<file path="config.mk">
export PLATFORM = ihp-sg13g2
export DESIGN_NAME = fpu_addsub_issue
export DESIGN_NICKNAME = d
export VERILOG_FILES = /design/src/rtl/fpu_addsub_issue.sv
export SDC_FILE = /design/constraint.sdc
export NUM_CORES = 1
export LEC_CHECK = 0
export BUFFER_PORTS_ARGS = -buffer_cell sg13g2_buf_2
export CAP_MARGIN = 20
export CORE_MARGIN = 22
export CORE_UTILIZATION = 29
export CTS_BUF_LIST = sg13g2_buf_4 sg13g2_buf_8
export DETAILED_ROUTE_END_ITERATION = 16
export GPL_ROUTABILITY_DRIVEN = 0
export PLACE_DENSITY = 0.4
export SYNTH_ARGS = -nofsm -noshare
export SYNTH_HDL_FRONTEND = slang
export SYNTH_SLANG_ARGS = --single-unit
</file>
<file path="constraint.sdc">
create_clock -name clk_i -period 7 [get_ports clk_i]
set_input_delay 1.4 -clock clk_i [delete_from_list [all_inputs] [get_ports clk_i]]
set_output_delay 1.4 -clock clk_i [all_outputs]
set_load 0.05 [all_outputs]
</file>
<file path="src/rtl/fpu_addsub_issue.sv">
// fpu_addsub_issue: request FIFO + response register in front of one
// combinational bfloat16 Add_Sub unit, with an optional running-sum
// accumulator compiled in when FPU_ACC_EN is defined.
// Add_Sub (bf16 add/sub, round-to-nearest-even, canonical NaN 0x7FC0) is
// included below so this file builds on its own.

module Add_Sub (
    input  logic [15:0] a_i,
    input  logic [15:0] b_i,
    input  logic        inst_i,   // 1 = add, 0 = sub
    output logic [15:0] result_o
);
    logic       s_a, s_b, a_nan, b_nan, a_inf, b_inf, a_big, s_big, s_small, rnd;
    logic [7:0] e_a, e_b, x_a, x_b, m_a, m_b, e_big, e_small, m_big, m_small, d;
    logic [17:0] sh;
    logic [10:0] aligned, norm;
    logic [11:0] sum;
    logic [3:0]  msb;
    logic [9:0]  lz, lim, sh_l, e_r;
    logic [8:0]  mant;

    // Align, add/subtract, normalise and round; specials override at the end.
    // NOTE: every variable gets a value before any branch so no latch is inferred.
    always_comb begin
        s_a   = a_i[15];
        s_b   = b_i[15] ^ ~inst_i;
        e_a   = a_i[14:7];
        e_b   = b_i[14:7];
        a_nan = (&e_a) && (|a_i[6:0]);
        b_nan = (&e_b) && (|b_i[6:0]);
        a_inf = (&e_a) && !(|a_i[6:0]);
        b_inf = (&e_b) && !(|b_i[6:0]);
        m_a   = {|e_a, a_i[6:0]};
        m_b   = {|e_b, b_i[6:0]};
        x_a   = (e_a == 8'd0) ? 8'd1 : e_a;
        x_b   = (e_b == 8'd0) ? 8'd1 : e_b;
        a_big = {x_a, m_a} >= {x_b, m_b};
        e_big   = a_big ? x_a : x_b;
        m_big   = a_big ? m_a : m_b;
        s_big   = a_big ? s_a : s_b;
        e_small = a_big ? x_b : x_a;
        m_small = a_big ? m_b : m_a;
        s_small = a_big ? s_b : s_a;
        d       = e_big - e_small;
        sh      = {m_small, 10'b0} >> d;
        aligned = (d > 8'd17) ? {10'b0, |m_small} : {sh[17:8], sh[7] | (|sh[6:0])};
        sum = (s_big == s_small) ? ({1'b0, m_big, 3'b000} + {1'b0, aligned})
                                 : ({1'b0, m_big, 3'b000} - {1'b0, aligned});
        msb = '0;
        for (int i = 0; i < 11; i++) begin
            if (sum[i]) msb = 4'(i);
        end
        lz   = 10'd10 - {6'b0, msb};
        lim  = {2'b0, e_big} - 10'd1;
        sh_l = (lz > lim) ? lim : lz;
        if (sum[11]) begin
            norm = {sum[11:2], sum[1] | sum[0]};
            e_r  = {2'b0, e_big} + 10'd1;
        end else begin
            norm = sum[10:0] << sh_l;
            e_r  = norm[10] ? ({2'b0, e_big} - sh_l) : 10'd0;
        end
        rnd  = norm[2] & (norm[1] | norm[0] | norm[3]);
        mant = {1'b0, norm[10:3]} + {8'b0, rnd};
        if (mant[8]) begin
            mant = {1'b0, mant[8:1]};
            e_r  = e_r + 10'd1;
        end else if ((e_r == 10'd0) && mant[7]) begin
            e_r = 10'd1;
        end
        if (e_r >= 10'd255) result_o = {s_big, 8'hFF, 7'h00};
        else                result_o = {s_big, e_r[7:0], mant[6:0]};
        if (sum == 12'd0) result_o = {s_a & s_b, 15'b0};
        if (a_nan || b_nan || (a_inf && b_inf && (s_a != s_b))) result_o = 16'h7FC0;
        else if (a_inf) result_o = {s_a, 8'hFF, 7'h00};
        else if (b_inf) result_o = {s_b, 8'hFF, 7'h00};
    end
endmodule

module fpu_addsub_issue #(
    parameter int unsigned FIFO_DEPTH = 2,
    parameter int unsigned TAG_W      = 4
) (
    input  logic             clk_i,
    input  logic             rst_ni,
    input  logic             req_valid_i,
    output logic             req_ready_o,
    input  logic [1:0]       req_op_i,
    input  logic [15:0]      req_a_i,
    input  logic [15:0]      req_b_i,
    input  logic [TAG_W-1:0] req_tag_i,
    output logic             rsp_valid_o,
    input  logic             rsp_ready_i,
    output logic [15:0]      rsp_result_o,
    output logic [TAG_W-1:0] rsp_tag_o,
    output logic [15:0]      acc_o,
    output logic             busy_o
);
    localparam int unsigned PTR_W = (FIFO_DEPTH > 1) ? $clog2(FIFO_DEPTH) : 1;
    localparam int unsigned CNT_W = PTR_W + 1;
    localparam logic [CNT_W-1:0] FULL_CNT = CNT_W'(FIFO_DEPTH);

    typedef struct packed {
        logic [1:0]       op;
        logic [15:0]      a;
        logic [15:0]      b;
        logic [TAG_W-1:0] tag;
    } entry_t;

    entry_t             mem_q [FIFO_DEPTH];
    entry_t             mem_d [FIFO_DEPTH];
    entry_t             head;
    logic [PTR_W-1:0]   wr_ptr_q, wr_ptr_d, rd_ptr_q, rd_ptr_d;
    logic [CNT_W-1:0]   count_q, count_d;
    logic               rsp_valid_q, rsp_valid_d;
    logic [15:0]        rsp_result_q, rsp_result_d;
    logic [TAG_W-1:0]   rsp_tag_q, rsp_tag_d;
    logic [15:0]        acc_q, acc_d;
    logic               push, pop;
    logic [15:0]        add_a, add_res;

    assign head        = mem_q[rd_ptr_q];
    assign req_ready_o = (count_q != FULL_CNT);
    assign push        = req_valid_i && req_ready_o;
    assign pop         = (count_q != '0) && (!rsp_valid_q || rsp_ready_i);
    assign rsp_valid_o  = rsp_valid_q;
    assign rsp_result_o = rsp_result_q;
    assign rsp_tag_o    = rsp_tag_q;
    assign busy_o       = (count_q != '0) || rsp_valid_q;

`ifdef FPU_ACC_EN
    assign add_a = (head.op == 2'b10) ? acc_q : head.a;
    assign acc_o = acc_q;
`else
    logic unused_op1;
    assign unused_op1 = head.op[1];
    assign add_a      = head.a;
    assign acc_o      = 16'h0000;
`endif

    Add_Sub u_add_sub (
        .a_i      (add_a),
        .b_i      (head.b),
        .inst_i   (!head.op[0]),
        .result_o (add_res)
    );

    // FIFO bookkeeping, response slot and accumulator next-state.
    always_comb begin
        mem_d        = mem_q;
        wr_ptr_d     = wr_ptr_q;
        rd_ptr_d     = rd_ptr_q;
        count_d      = count_q;
        rsp_valid_d  = rsp_valid_q;
        rsp_result_d = rsp_result_q;
        rsp_tag_d    = rsp_tag_q;
        acc_d        = acc_q;
        if (push) begin
            mem_d[wr_ptr_q] = '{op: req_op_i, a: req_a_i, b: req_b_i, tag: req_tag_i};
            wr_ptr_d        = wr_ptr_q + PTR_W'(1);
        end
        if (pop) begin
            rd_ptr_d     = rd_ptr_q + PTR_W'(1);
            rsp_valid_d  = 1'b1;
            rsp_result_d = add_res;
            rsp_tag_d    = head.tag;
`ifdef FPU_ACC_EN
            if (head.op == 2'b11) begin
                rsp_result_d = acc_q;
                acc_d        = 16'h0000;
            end else if (head.op == 2'b10) begin
                acc_d = add_res;
            end
`endif
        end else if (rsp_ready_i) begin
            rsp_valid_d = 1'b0;
        end
        if (push && !pop)      count_d = count_q + CNT_W'(1);
        else if (pop && !push) count_d = count_q - CNT_W'(1);
    end

    // Control and response state, cleared by reset.
    // NOTE: state registers use non-blocking assignments so every flop samples pre-edge values.
    always_ff @(posedge clk_i or negedge rst_ni) begin
        if (!rst_ni) begin
            wr_ptr_q     <= '0;
            rd_ptr_q     <= '0;
            count_q      <= '0;
            rsp_valid_q  <= 1'b0;
            rsp_result_q <= 16'h0000;
            rsp_tag_q    <= '0;
        end else begin
            wr_ptr_q     <= wr_ptr_d;
            rd_ptr_q     <= rd_ptr_d;
            count_q      <= count_d;
            rsp_valid_q  <= rsp_valid_d;
            rsp_result_q <= rsp_result_d;
            rsp_tag_q    <= rsp_tag_d;
        end
    end

    // FIFO payload storage.
    // NOTE: the payload array has no reset; count_q alone decides which entries are live.
    always_ff @(posedge clk_i) begin
        mem_q <= mem_d;
    end

`ifdef FPU_ACC_EN
    // Running-sum accumulator register.
    always_ff @(posedge clk_i or negedge rst_ni) begin
        if (!rst_ni) acc_q <= 16'h0000;
        else         acc_q <= acc_d;
    end
`else
    assign acc_q = 16'h0000;
`endif
endmodule

</file>
<file path="ihp-sg13g2_excerpts/config.mk">
# From ihp-sg13g2/config.mk (excerpt)
# The design's config.mk overrides what is set with ?=.
export DONT_USE_CELLS += \
sg13g2_lgcp_1 \
sg13g2_sighold \
sg13g2_slgcp_1 \
sg13g2_dfrbp_2
export IO_PLACER_V ?= Metal2
export IO_PLACER_H ?= Metal3
export CORE_MARGIN ?= 17.5
export PLACE_DENSITY ?= 0.65
export MIN_ROUTING_LAYER    ?= Metal2
export MAX_ROUTING_LAYER    ?= Metal5
</file>
<file path="ihp-sg13g2_excerpts/tech.lef">
# From ihp-sg13g2/lef/sg13g2_tech.lef (excerpt)
LAYER Metal1
  TYPE ROUTING ;
  DIRECTION HORIZONTAL ;
  PITCH 0.42 ;
  WIDTH 0.16 ;
END Metal1
LAYER Metal2
  TYPE ROUTING ;
  DIRECTION VERTICAL ;
  PITCH 0.48 ;
  WIDTH 0.20 ;
END Metal2
LAYER Metal3
  TYPE ROUTING ;
  DIRECTION HORIZONTAL ;
  PITCH 0.42 ;
  WIDTH 0.20 ;
END Metal3
LAYER Metal4
  TYPE ROUTING ;
  DIRECTION VERTICAL ;
  PITCH 0.48 ;
  WIDTH 0.20 ;
END Metal4
LAYER Metal5
  TYPE ROUTING ;
  DIRECTION HORIZONTAL ;
  PITCH 0.42 ;
  WIDTH 0.20 ;
END Metal5
# From ihp-sg13g2/lef/sg13g2_stdcell.lef (excerpt)
SITE CoreSite
  CLASS CORE ;
  SIZE 0.48 BY 3.78 ;
END CoreSite
</file>
<file path="ihp-sg13g2_excerpts/setRC.tcl">
# From ihp-sg13g2/setRC.tcl (excerpt)
# Resistance in kohm and capacitance in pF, per um of wire. Final timing uses extracted values instead.
set_layer_rc -layer Metal2 -resistance 2.53519E-03 -capacitance 1.69121E-04
set_layer_rc -layer Metal3 -resistance 1.54329E-03 -capacitance 1.82832E-04
set_layer_rc -layer Metal4 -resistance 6.31424E-04 -capacitance 1.66454E-04
set_layer_rc -layer Metal5 -resistance 6.84051E-04 -capacitance 8.57431E-05
set_wire_rc -signal -resistance 2.07259E-03 -capacitance 1.73072E-04
set_wire_rc -clock -resistance 2.48603E-03 -capacitance 1.44812E-04
</file>
<file path="ihp-sg13g2_excerpts/cells.lib">
/* Parts of the Liberty data used for synthesis and timing (excerpt, values as in the source). It
   holds, for a selection of cell families, the type with the most instances after synthesis. Some
   cells of the worst setup path after layout are included. Delay tables are given for some arcs of
   that path. Where several tables fit an arc's edges, the slowest sets its delay; tables that set
   no delay on this path are left out. The other tables are samples, cut to their first index
   points. Everything else is left out. */
/* ihp-sg13g2/lib/sg13g2_stdcell_typ_1p20V_25C.lib */
library (sg13g2_stdcell_typ_1p20V_25C) {
  delay_model : table_lookup;
  capacitive_load_unit (1,pf);
  leakage_power_unit : "1pW";
  time_unit : "1ns";
  voltage_unit : "1V";
  nom_temperature : 25;
  nom_voltage : 1.2;
  operating_conditions (sg13g2_stdcell_typ_1p20V_25C) {
    process : 1;
    temperature : 25;
    voltage : 1.2;
  }
  power_lut_template (POWER_7x7ds1) {
    variable_1 : input_transition_time;
    variable_2 : total_output_net_capacitance;
  }
  lu_table_template (TIMING_DELAY_7x7ds1) {
    variable_1 : input_net_transition;
    variable_2 : total_output_net_capacitance;
  }
  cell (sg13g2_a21oi_1) {
    area : 9.072;
    pin (Y) {
      direction : "output";
      function : "!((A1*A2)+B1)";
      timing () {
        related_pin : "B1";
        timing_sense : negative_unate;
        timing_type : combinational;
        when : "(A1 * !A2)";
        cell_rise (TIMING_DELAY_7x7ds1) {
          index_1 ("0.0186, 0.0966, 0.174, 0.3294, 0.6408, 1.263, 2.5074");
          index_2 ("0.001, 0.0234, 0.039, 0.0648, 0.108, 0.18, 0.3");
          values ( \
            "0.0442518, 0.177882, 0.26846, 0.41776, 0.667508, 1.08338, 1.7764", \
            "0.0714742, 0.213119, 0.303945, 0.453705, 0.703854, 1.11994, 1.81422", \
            "0.0880628, 0.246723, 0.338496, 0.488213, 0.738568, 1.15557, 1.84807", \
            "0.110441, 0.306734, 0.407092, 0.56081, 0.811394, 1.22783, 1.92065", \
            "0.141166, 0.397947, 0.520893, 0.695059, 0.958079, 1.3774, 2.0701", \
            "0.181362, 0.523613, 0.681658, 0.900786, 1.2082, 1.66193, 2.36418", \
            "0.233712, 0.687653, 0.901985, 1.1898, 1.58521, 2.13159, 2.91669" \
          );
        }
      }
    }
    pin (A1) {
      direction : "input";
      capacitance : 0.00301392;
    }
    pin (A2) {
      direction : "input";
      capacitance : 0.00304949;
    }
    pin (B1) {
      direction : "input";
      capacitance : 0.00287829;
    }
  }
  cell (sg13g2_buf_1) {
    area : 7.2576;
    cell_leakage_power : 110.317;
    pin (X) {
      direction : "output";
      function : "A";
    }
    pin (A) {
      direction : "input";
      capacitance : 0.00226339;
    }
  }
  cell (sg13g2_mux2_1) {
    area : 18.144;
    cell_leakage_power : 246.339;
    pin (X) {
      direction : "output";
      function : "(!S*A0)+(S*A1)";
      internal_power () {
        related_pin : "S";
        rise_power (POWER_7x7ds1) {
          index_1 ("0.0186, 0.0966");
          index_2 ("0.001, 0.0234, 0.039");
          values ( \
            "0.00907677, 0.00945737, 0.00948487", \
            "0.00898543, 0.00934673, 0.00940513" \
          );
        }
      }
    }
    pin (A0) {
      direction : "input";
      capacitance : 0.00278055;
    }
    pin (A1) {
      direction : "input";
      capacitance : 0.00288461;
    }
    pin (S) {
      direction : "input";
      capacitance : 0.00505031;
    }
  }
  cell (sg13g2_nand2_1) {
    area : 7.2576;
    cell_leakage_power : 81.2456;
    pin (Y) {
      direction : "output";
      function : "!(A*B)";
    }
    pin (A) {
      direction : "input";
      capacitance : 0.00288593;
    }
    pin (B) {
      direction : "input";
      capacitance : 0.00297812;
    }
  }
  cell (sg13g2_nand3_1) {
    area : 9.072;
    pin (Y) {
      direction : "output";
      function : "!(A*B*C)";
      timing () {
        related_pin : "A";
        timing_sense : negative_unate;
        timing_type : combinational;
        cell_fall (TIMING_DELAY_7x7ds1) {
          index_1 ("0.0186, 0.0966, 0.174, 0.3294, 0.6408, 1.263, 2.5074");
          index_2 ("0.001, 0.0234, 0.039, 0.0648, 0.108, 0.18, 0.3");
          values ( \
            "0.0439296, 0.180243, 0.273306, 0.426913, 0.684112, 1.11264, 1.82685", \
            "0.0694206, 0.217081, 0.310674, 0.464647, 0.722055, 1.15111, 1.86538", \
            "0.0856332, 0.252329, 0.347774, 0.502035, 0.759518, 1.18809, 1.90242", \
            "0.108146, 0.311207, 0.416124, 0.575859, 0.834069, 1.2623, 1.97746", \
            "0.140848, 0.401689, 0.527262, 0.708536, 0.98259, 1.41476, 2.12781", \
            "0.187646, 0.531913, 0.692326, 0.915855, 1.23504, 1.70455, 2.43509", \
            "0.254861, 0.712685, 0.926169, 1.21319, 1.61689, 2.17871, 2.99382" \
          );
        }
      }
    }
    pin (A) {
      direction : "input";
      capacitance : 0.00287977;
    }
    pin (B) {
      direction : "input";
      capacitance : 0.00300949;
    }
    pin (C) {
      direction : "input";
      capacitance : 0.00297917;
    }
  }
  cell (sg13g2_o21ai_1) {
    area : 9.072;
    cell_leakage_power : 126.64;
    pin (Y) {
      direction : "output";
      function : "!((A1+A2)*B1)";
    }
    pin (A1) {
      direction : "input";
      capacitance : 0.00337155;
    }
    pin (A2) {
      direction : "input";
      capacitance : 0.0033406;
    }
    pin (B1) {
      direction : "input";
      capacitance : 0.00320963;
    }
  }
}
</file>
After elaboration in Yosys (flattened, before gate mapping)
Index checks and enable logic that the tools add are counted.
{ "classes": {"add_sub_neg": 13, "magnitude_cmp": 7, "eq_ne": 3, "n_shift": 2, "mux": 42, "n_bitwise": 9, "reduce_logical": 36} }
{ "ops": {"columns": ["op", "count"], "rows": [
  ["$mux 37", 3],
  ["$bwmux 76", 1],
  ["$mux 16", 4],
  ["$mux 10", 5],
  ["$mux 8", 6],
  ["$demux 38 s1", 1],
  ["$mux 38", 1],
  ["$reduce_or 8->1", 3],
  ["$mux 11", 2],
  ["$reduce_or 7->1", 3],
  ["$shr 18x8->18", 1],
  ["$ge 16x16->1", 1],
  ["$logic_not 8->1", 2],
  ["$reduce_and 8->1", 2],
  ["$mux 15", 1],
  ["$add 11x11->12", 1],
  ["$logic_and 1x1->1", 12],
  ["$logic_not 12->1", 1],
  ["$mux 12", 1],
  ["$mux 3", 4],
  ["$mux 4", 3],
  ["$sub 11x11->12", 1],
  ["$shl 11x10->11", 1],
  ["$add 10x1->10 const B", 1],
  ["other kinds (28)", 51]
]} }
{ "totals": {"ff_bits": 101, "in_bits": 42, "out_inout_bits": 39, "word_cells": 126} }

Longest topological paths before layout
{ "logic_depth": {"ltp_word": 43, "ltp_mapped": 46, "mapped_depth_nobuf": 27} }

Modules after synthesis
From an unflattened synthesis, not the netlist that was laid out.
{ "unflattened": {"hier_cells": 1345, "area_unflattened_um2": 18950.5} }
{ "modules_own_cells": {"columns": ["mod", "instances", "cells_per_inst", "area_each_um2", "seq_area_each_um2"], "rows": [
  ["Add_Sub", 1, 1060, 11057.9, 0.0],
  ["fpu_addsub_issue", 1, 285, 7892.6, 4849.9]
]} }

Worst setup path after synthesis
Ideal clock, no wire load.
{ "synth_path": {"kind": "register -> register", "startpoint": "register mem_q[14] (netlist name)", "endpoint": "register rsp_result_q[4], in the netlist rsp_result_o[4]", "setup_ns": 0.127, "arrival_ns": 4.834, "path_slack_ns": 2.039, "path_stages_with_launch": 45, "period_less_slack_ns": 4.961, "path_cell_list": "dfrbpq_1 buf_8 nor4_2 a21o_2 a221oi_1 buf_4 o21ai_1 buf_4 and3_2 buf_8 nand3_1 buf_4 a21o_1 buf_8 nand2_1 buf_8 mux4_1 buf_4 [9 not listed] nand4_1 buf_4 a221oi_1 buf_2 nand2_2 buf_8 or4_1 and4_1 buf_2 a221oi_1 buf_4 nor4_1 a221oi_1 or4_1 a21oi_2 or3_1 buf_8 o21ai_1"} }
{ "synth_via": {"elab_chain_cells": 42, "word_cells_on_any_way": 69} }
{ "synth_lines": {"columns": ["element", "line_no", "rtl"], "rows": [
  ["start, declared", "110", "entry_t mem_q [FIFO_DEPTH];"],
  ["start signal, assigned", "205", "mem_q <= mem_d;"],
  ["$mux 37 (implied by the code) * (3 in a row)", "122", "assign head = mem_q[rd_ptr_q];"],
  ["$logic_not 8->1", "36", "x_b = (e_b == 8'd0) ? 8'd1 : e_b;"],
  ["$mux 8", "36", null],
  ["$ge 16x16->1", "37", "a_big = {x_a, m_a} >= {x_b, m_b};"],
  ["$mux 8, on equally long branches", "38, 41", null],
  ["$sub 8x8->8", "44", "d = e_big - e_small;"],
  ["$shr 18x8->18", "45", "sh = {m_small, 10'b0} >> d;"],
  ["$reduce_or 7->1", "46", "aligned = (d > 8'd17) ? {10'b0, |m_small} : {sh[17:8], sh[7] | (|sh[6:0])};"],
  ["[24 not listed]", null, null],
  ["$mux 10", "68", "end else if ((e_r == 10'd0) && mant[7]) begin"],
  ["$mux 10", "65", "if (mant[8]) begin"],
  ["$ge 10x8->1", "71", "if (e_r >= 10'd255) result_o = {s_big, 8'hFF, 7'h00};"],
  ["$mux 15", "71", null],
  ["$mux 16", "73", "if (sum == 12'd0) result_o = {s_a & s_b, 15'b0};"],
  ["$mux 16", "76", "else if (b_inf) result_o = {s_b, 8'hFF, 7'h00};"],
  ["$mux 16", "75", "else if (a_inf) result_o = {s_a, 8'hFF, 7'h00};"],
  ["$mux 16 *", "74", "if (a_nan || b_nan || (a_inf && b_inf && (s_a != s_b))) result_o = 16'h7FC0;"],
  ["end signal, assigned", "197", "rsp_result_q <= rsp_result_d;"],
  ["end, declared", "116", "logic [15:0] rsp_result_q, rsp_result_d;"]
]} }
Every way passes the cells marked *; elsewhere a longest branch is shown, timed or not. The select of a mux whose other input is x is not followed.
A chain may end at the register's enable or synchronous reset.

Final worst setup path
{ "layout_path": {"startpoint": "register rd_ptr_q", "endpoint": "register rsp_result_q[6], in the netlist rsp_result_o[6]"} }
{ "layout_via": {"elab_chain_cells": 43, "word_cells_on_any_way": 82} }
{ "layout_lines": {"columns": ["element", "line_no", "rtl"], "rows": [
  ["start, declared", "113", "logic [PTR_W-1:0] wr_ptr_q, wr_ptr_d, rd_ptr_q, rd_ptr_d;"],
  ["start signal, assigned", "194", "rd_ptr_q <= rd_ptr_d;"],
  ["$not 1->2 (implied by the code) *", "122", null],
  ["$mux 37 (implied by the code) * (3 in a row)", "122", null],
  ["$logic_not 8->1, on equally long branches", "35, 36", null],
  ["$mux 8, on equally long branches", "35, 36", null],
  ["$ge 16x16->1", "37", null],
  ["$mux 8, on equally long branches", "38, 41", null],
  ["$sub 8x8->8", "44", null],
  ["$shr 18x8->18", "45", null],
  ["[25 not listed]", null, null],
  ["$mux 10", "68", null],
  ["$mux 10", "65", null],
  ["$ge 10x8->1", "71", null],
  ["$mux 15", "71", null],
  ["$mux 16", "73", null],
  ["$mux 16", "76", null],
  ["$mux 16", "75", null],
  ["$mux 16 *", "74", null]
]} }
Marked as above.

The excerpt's cells in the synthesized netlist
{ "synth_cells_by_type": {"columns": ["cell_type", "count", "total_area_um2"], "rows": [
  ["nand2_1", 162, 1175.7],
  ["buf_1", 122, 885.4],
  ["mux2_1", 120, 2177.3],
  ["o21ai_1", 114, 1034.2],
  ["a21oi_1", 83, 753.0],
  ["nand3_1", 61, 553.4],
  ["types not in the excerpt (36)", 930, 14444.6],
  ["all cells", 1592, 21023.6]
]} }

Worst setup path after layout, arc by arc
Extracted parasitics: loads include the wires, and delays are computed at the effective capacitance, not at the whole load.
{ "layout_launch": {"kind": "register -> register", "launch_clk_at_ns": 0.2545} }
{ "layout_arcs": {"columns": ["cell_type", "pins", "edge_in_out", "wire_delay_in_ns", "in_slew_ns", "load_pF", "arc_delay_ns", "out_arrival_ns"], "rows": [
  ["dfrbpq_1", "CLK -> Q", "rise -> rise", 0.0000, 0.0373, 0.0626, 0.3378, 0.5924],
  ["buf_1", "A -> X", "rise -> rise", 0.0039, 0.2575, 0.0337, 0.2163, 0.8125],
  ["buf_1", "A -> X", "rise -> rise", 0.0007, 0.1439, 0.0205, 0.1536, 0.9668],
  ["buf_1", "A -> X", "rise -> rise", 0.0000, 0.0919, 0.0245, 0.1502, 1.1170],
  ["mux2_1", "S -> X", "rise -> fall", 0.0003, 0.1064, 0.0440, 0.2872, 1.4046],
  ["o21ai_1", "A2 -> Y", "fall -> rise", 0.0012, 0.1490, 0.0047, 0.1305, 1.5363],
  ["a21o_1", "A1 -> X", "rise -> rise", 0.0000, 0.0992, 0.0135, 0.1568, 1.6932],
  ["a21o_1", "A2 -> X", "rise -> rise", 0.0002, 0.0677, 0.0444, 0.2350, 1.9284],
  ["nand3_1", "A -> Y", "rise -> fall", 0.0009, 0.1879, 0.0183, 0.2186, 2.1479],
  ["and3_1", "C -> X", "fall -> fall", 0.0001, 0.1919, 0.0385, 0.2334, 2.3815],
  ["buf_1", "A -> X", "fall -> fall", 0.0006, 0.1265, 0.0282, 0.1609, 2.5430],
  ["nor4_1", "C -> Y", "fall -> rise", 0.0001, 0.0938, 0.0106, 0.2358, 2.7789],
  ["[10 not listed]", null, null, null, null, null, null, null],
  ["a21oi_1", "B1 -> Y", "fall -> rise", 0.0004, 0.1854, 0.0324, 0.3042, 4.7996],
  ["buf_4", "A -> X", "rise -> rise", 0.0002, 0.2947, 0.0207, 0.1938, 4.9937],
  ["o21ai_1", "A1 -> Y", "rise -> fall", 0.0002, 0.0488, 0.0109, 0.0999, 5.0938],
  ["buf_1", "A -> X", "fall -> fall", 0.0001, 0.1072, 0.0194, 0.1347, 5.2287],
  ["a221oi_1", "B1 -> Y", "fall -> rise", 0.0000, 0.0693, 0.0141, 0.2315, 5.4602],
  ["a221oi_1", "B1 -> Y", "rise -> fall", 0.0003, 0.2372, 0.0158, 0.1981, 5.6586],
  ["or4_1", "C -> X", "fall -> fall", 0.0002, 0.1571, 0.0100, 0.2437, 5.9026],
  ["a21oi_2", "B1 -> Y", "fall -> rise", 0.0001, 0.0636, 0.0152, 0.0990, 6.0017],
  ["nand4_1", "A -> Y", "rise -> fall", 0.0002, 0.0906, 0.0058, 0.1214, 6.1233],
  ["xnor2_1", "B -> Y", "fall -> rise", 0.0000, 0.1065, 0.0152, 0.1681, 6.2915],
  ["nand3b_1", "C -> Y", "rise -> fall", 0.0004, 0.1569, 0.0050, 0.1248, 6.4167],
  ["a22oi_1", "B2 -> Y", "fall -> rise", 0.0001, 0.0756, 0.0020, 0.0751, 6.4919]
]} }
{ "layout_path_end": {"arrival_ns": 6.4919, "required_time_ns": 7.1130, "path_slack_ns": 0.6212} }

==> summary.txt <==
Finish
  • Fillers: 5051
  • Layout cell share with drive strength beyond 1: 0.0910
  • Area taken by multi-input logic gates: between 10000 and 15000 µm²
  • Nets: about 1.7k
  • Area Overhead vs Synth: 2.75%
  • N_diodes: 0
  • Register area: around 4800 µm²

Setup path
  • Worst path max stage delay: approximately 340 ps
  • Worst path bufs/invs: 7
  • Critical path fanouts, max: 8
  • Slowest CP cell: dfrbpq_1
  • CP endpoint kind: flop
  • Startpoint class of the critical path: flop
  • Critical Path RT: between 7000 and 8000 ps
  • CP top delay family: simple AND/OR/NAND/NOR gates
  • CP dominant cell by count: buf_1
  • CP arrival: between 6000 and 7000 ps
  • Setup CP Type: flop to flop

Run
  • Max_cap viols: 0

Route
  • Routed vias: 11.1k
  • Via/cell ratio: between 6 and 7
  • Routed length per instance: roughly 30 µm
  • Metal4 wire length: 956 µm
  • Initial drt markers: 573
  • Drt pass-1 iters: 4
  • Remaining DRCs: 0
  • Antenna-violating nets left: 0
  • Metal2 WL: 27400 µm
  • Max Used Layer: Metal4
  • WL final: ~50000 µm
  • Metal3 WL: about 23000 µm

Synth
  • Main synth FF type: dfrbpq_1
  • Synthesized area: ~21000 µm²
  • Yosys Warn Count: 1
  • Top-area cell type share of the netlist area: 0.231
  • Area contributors post-synth: dfrbpq_1, mux2_1, nand2_1
  • Seq/Total Area, Yosys: 0.231
  • Cell taking the most area after synthesis: dfrbpq_1
  • Synth Instances: roughly 1.6k
  • Yosys reg bits: between 90 and 100
  • Yosys cell types: 42
  • Average size of a mapped cell: about 13 µm²

STA
  • Final setup violation count: 0
  • Setup_tns: 0 ps
  • Skew final: between 15 and 20 ps
  • Worst-Margin Slew: just over 600 ps
  • Max Slew Vio Count: 0
  • RSZ-0062 raised after global routing: false
  • Pins over their fanout limit: 1
  • Fmax: 157 MHz
  • Tcrit/Tclk final: 0.911
  • Rel. slew slack: 0.759
  • Final hold viol count: 0
  • Minimum clock period: 6380 ps

Placement
  • Port-buffer cells: 63
  • Post-DP HPWL: between 40000 and 50000 µm

Floorplan
  • Starting Density: 0.291
  • Die X: approximately 310 µm
  • Rows: 71
  • IO Pins: between 80 and 90
  • Tapcell Cnt: 0
  • Die ar.: around 100000 µm²
  • Die Ht: around 310 µm
  • Core area: 72100 µm²

Outcome
  • Outcome: finished with violations
  • Failing checks: fanout limit

GRT
  • Vias in the first global route: 11.4k
  • Initial antenna violation count: 0
  • Largest net degree at the start of global routing: 17
  • GR Overflow Total: 0
  • First-pass GRT wire length: 78600 µm
  • GRT Resource Usage Total: 0.0681

Clock tree
  • CTS tree: done
  • Root Buffer: buf_8
  • Hold_buf cts: 0
  • Skew-Pair Late Insertion Delay: approximately 260 ps
  • Cts bufs inserted: 17
  • CTS sink count: 99
  • Longest Clk Path Bufs: 2
  • Clock transition at the registers of the reported paths: roughly 40 ps
  • H-tree depth: 4

Worst hold path
  • Hold Path Class: flop to flop
metrics by stage:
stage | std cells | hold slack, ps | setup slack (ps) | util | cell area, µm²
2_1_floorplan | 1680 | 272 | 2040 | - | 21700
3_3_place_gp | 1676 | 274 | 501 | 0.292 | 21000
3_5_place_dp | 1676 | 276 | 501 | 0.292 | 21000
4_1_cts | 1706 | 287 | 414 | 0.298 | 21500
5_1_grt | 1715 | 293 | 7.87 | 0.299 | 21600
6_report | 1715 | 283 | 621 | 0.299 | 21600
routing by layer:
metal / GRT usage / up-vias
Metal1: - / 5747
Metal4: 0.000696 / 0
Metal2: 0.165 / 5194
Metal5: 0 / -
Metal3: 0.112 / 179
cell usage after synthesis, types with 2 or more instances:
cell type / n
dfrbpq_1: 99
nor4_2: 16
inv_1: 39
nor4_1: 31
buf_8: 22
xor2_1: 18
nand2b_1: 47
and2_1: 57
nor2b_1: 29
nand2_2: 5
nand4_1: 26
and3_1: 12
buf_4: 47
or3_1: 10
nor2_2: 3
a221oi_1: 51
buf_1: 122
a22oi_1: 43
a21o_1: 41
and4_1: 10
or2_1: 27
nor3_2: 5
nor3_1: 43
mux4_1: 8
nand2_1: 162
mux2_1: 120
or4_1: 16
nand3_1: 61
a21oi_2: 14
and3_2: 2
a21o_2: 2
nand3b_1: 9
nor2_1: 99
buf_2: 53
a21oi_1: 83
xnor2_1: 41
o21ai_1: 114
worst paths after layout:
| check | startpoint | end | slack (ps) | cells past startpoint |
|---|---|---|---|---|
| worst max register to register | rd_ptr_q | rsp_result_o[6] | 620 | 33 |
| max in group asynchronous | rst_ni | rsp_result_o[15] | 4930 | 4 |
| worst min-delay path | rsp_result_o[0] | rsp_result_o[0] | 280 | 2 |
| min in group asynchronous | rst_ni | rsp_result_o[2] | 1370 | 1 |
| worst max-delay path | rd_ptr_q | rsp_result_o[6] | 620 | 33 |
| worst min register to register | rsp_result_o[0] | rsp_result_o[0] | 280 | 2 |
worst register-to-register path, delay by kind of cell, from the launching register on:
family / cells / stage delay (ps)
AOI/OAI and AO/OA: 11 / 1920
xor gates and xnor gates: 2 / 370
buffers and inverters: 7 / 1140
DFF: 1 / 340
muxes: 2 / 430
and+or+nand+nor: 11 / 2030
layout by cell type, fill, tap and decap left out, types with 12 or more instances in the layout:
master    instances
buf_8            22
nor3_1           42
nand4_1          26
or4_1            16
inv_1            52
buf_2            78
dfrbpq_1         99
and2_1           57
tielo            16
a21oi_2          14
nand2_1         162
xor2_1           18
nand3_1          61
xnor2_1          41
mux2_1          120
nand2b_1         46
buf_1           163
nor4_1           31
nor4_2           16
a21oi_1          83
nor2_1           99
a22oi_1          43
nor2b_1          29
o21ai_1         114
and3_1           12
tiehi            74
or2_1            27
a21o_1           40
a221oi_1         51
sequential cells by signal, indices dropped and copies added, names as in the netlist:
register      count
rsp_tag_o         4
rsp_valid_o       1
wr_ptr_q          1
mem_q            74
rd_ptr_q          1
count_q           2
rsp_result_o     16
area by class of cell:
type / count / share of cell area
tie cells: 90 / 0.0302
clock buffers: 17 / 0.0186
clock inverters: 13 / 0.00328
repair buffers: 250 / 0.0957
flip-flops and latches: 99 / 0.224
multi-input cells: 1206 / 0.617
inverters: 40 / 0.0103
timing repair:
item / 4_1_cts / 5_1_grt
gates resized for setup: 0 / 3
setup buffers: 0 / 9
endpoints found under the setup margin: 0 / 15
logic make-up (layout without fill, tap and decap cells):
family,after synthesis,after routing,share of synthesized area
DFF,99,99,0.231
buffers and inverters,285,320,0.135
muxes,128,128,0.118
and+or+nand+nor,671,671,0.297
xor gates and xnor gates,59,59,0.0407
AOI/OAI and AO/OA,348,348,0.178
other,2,90,0.000690
Power is left out: the tool's default activity adds up to more than one toggle a clock period on the data nets, which glitch-free logic cannot reach.
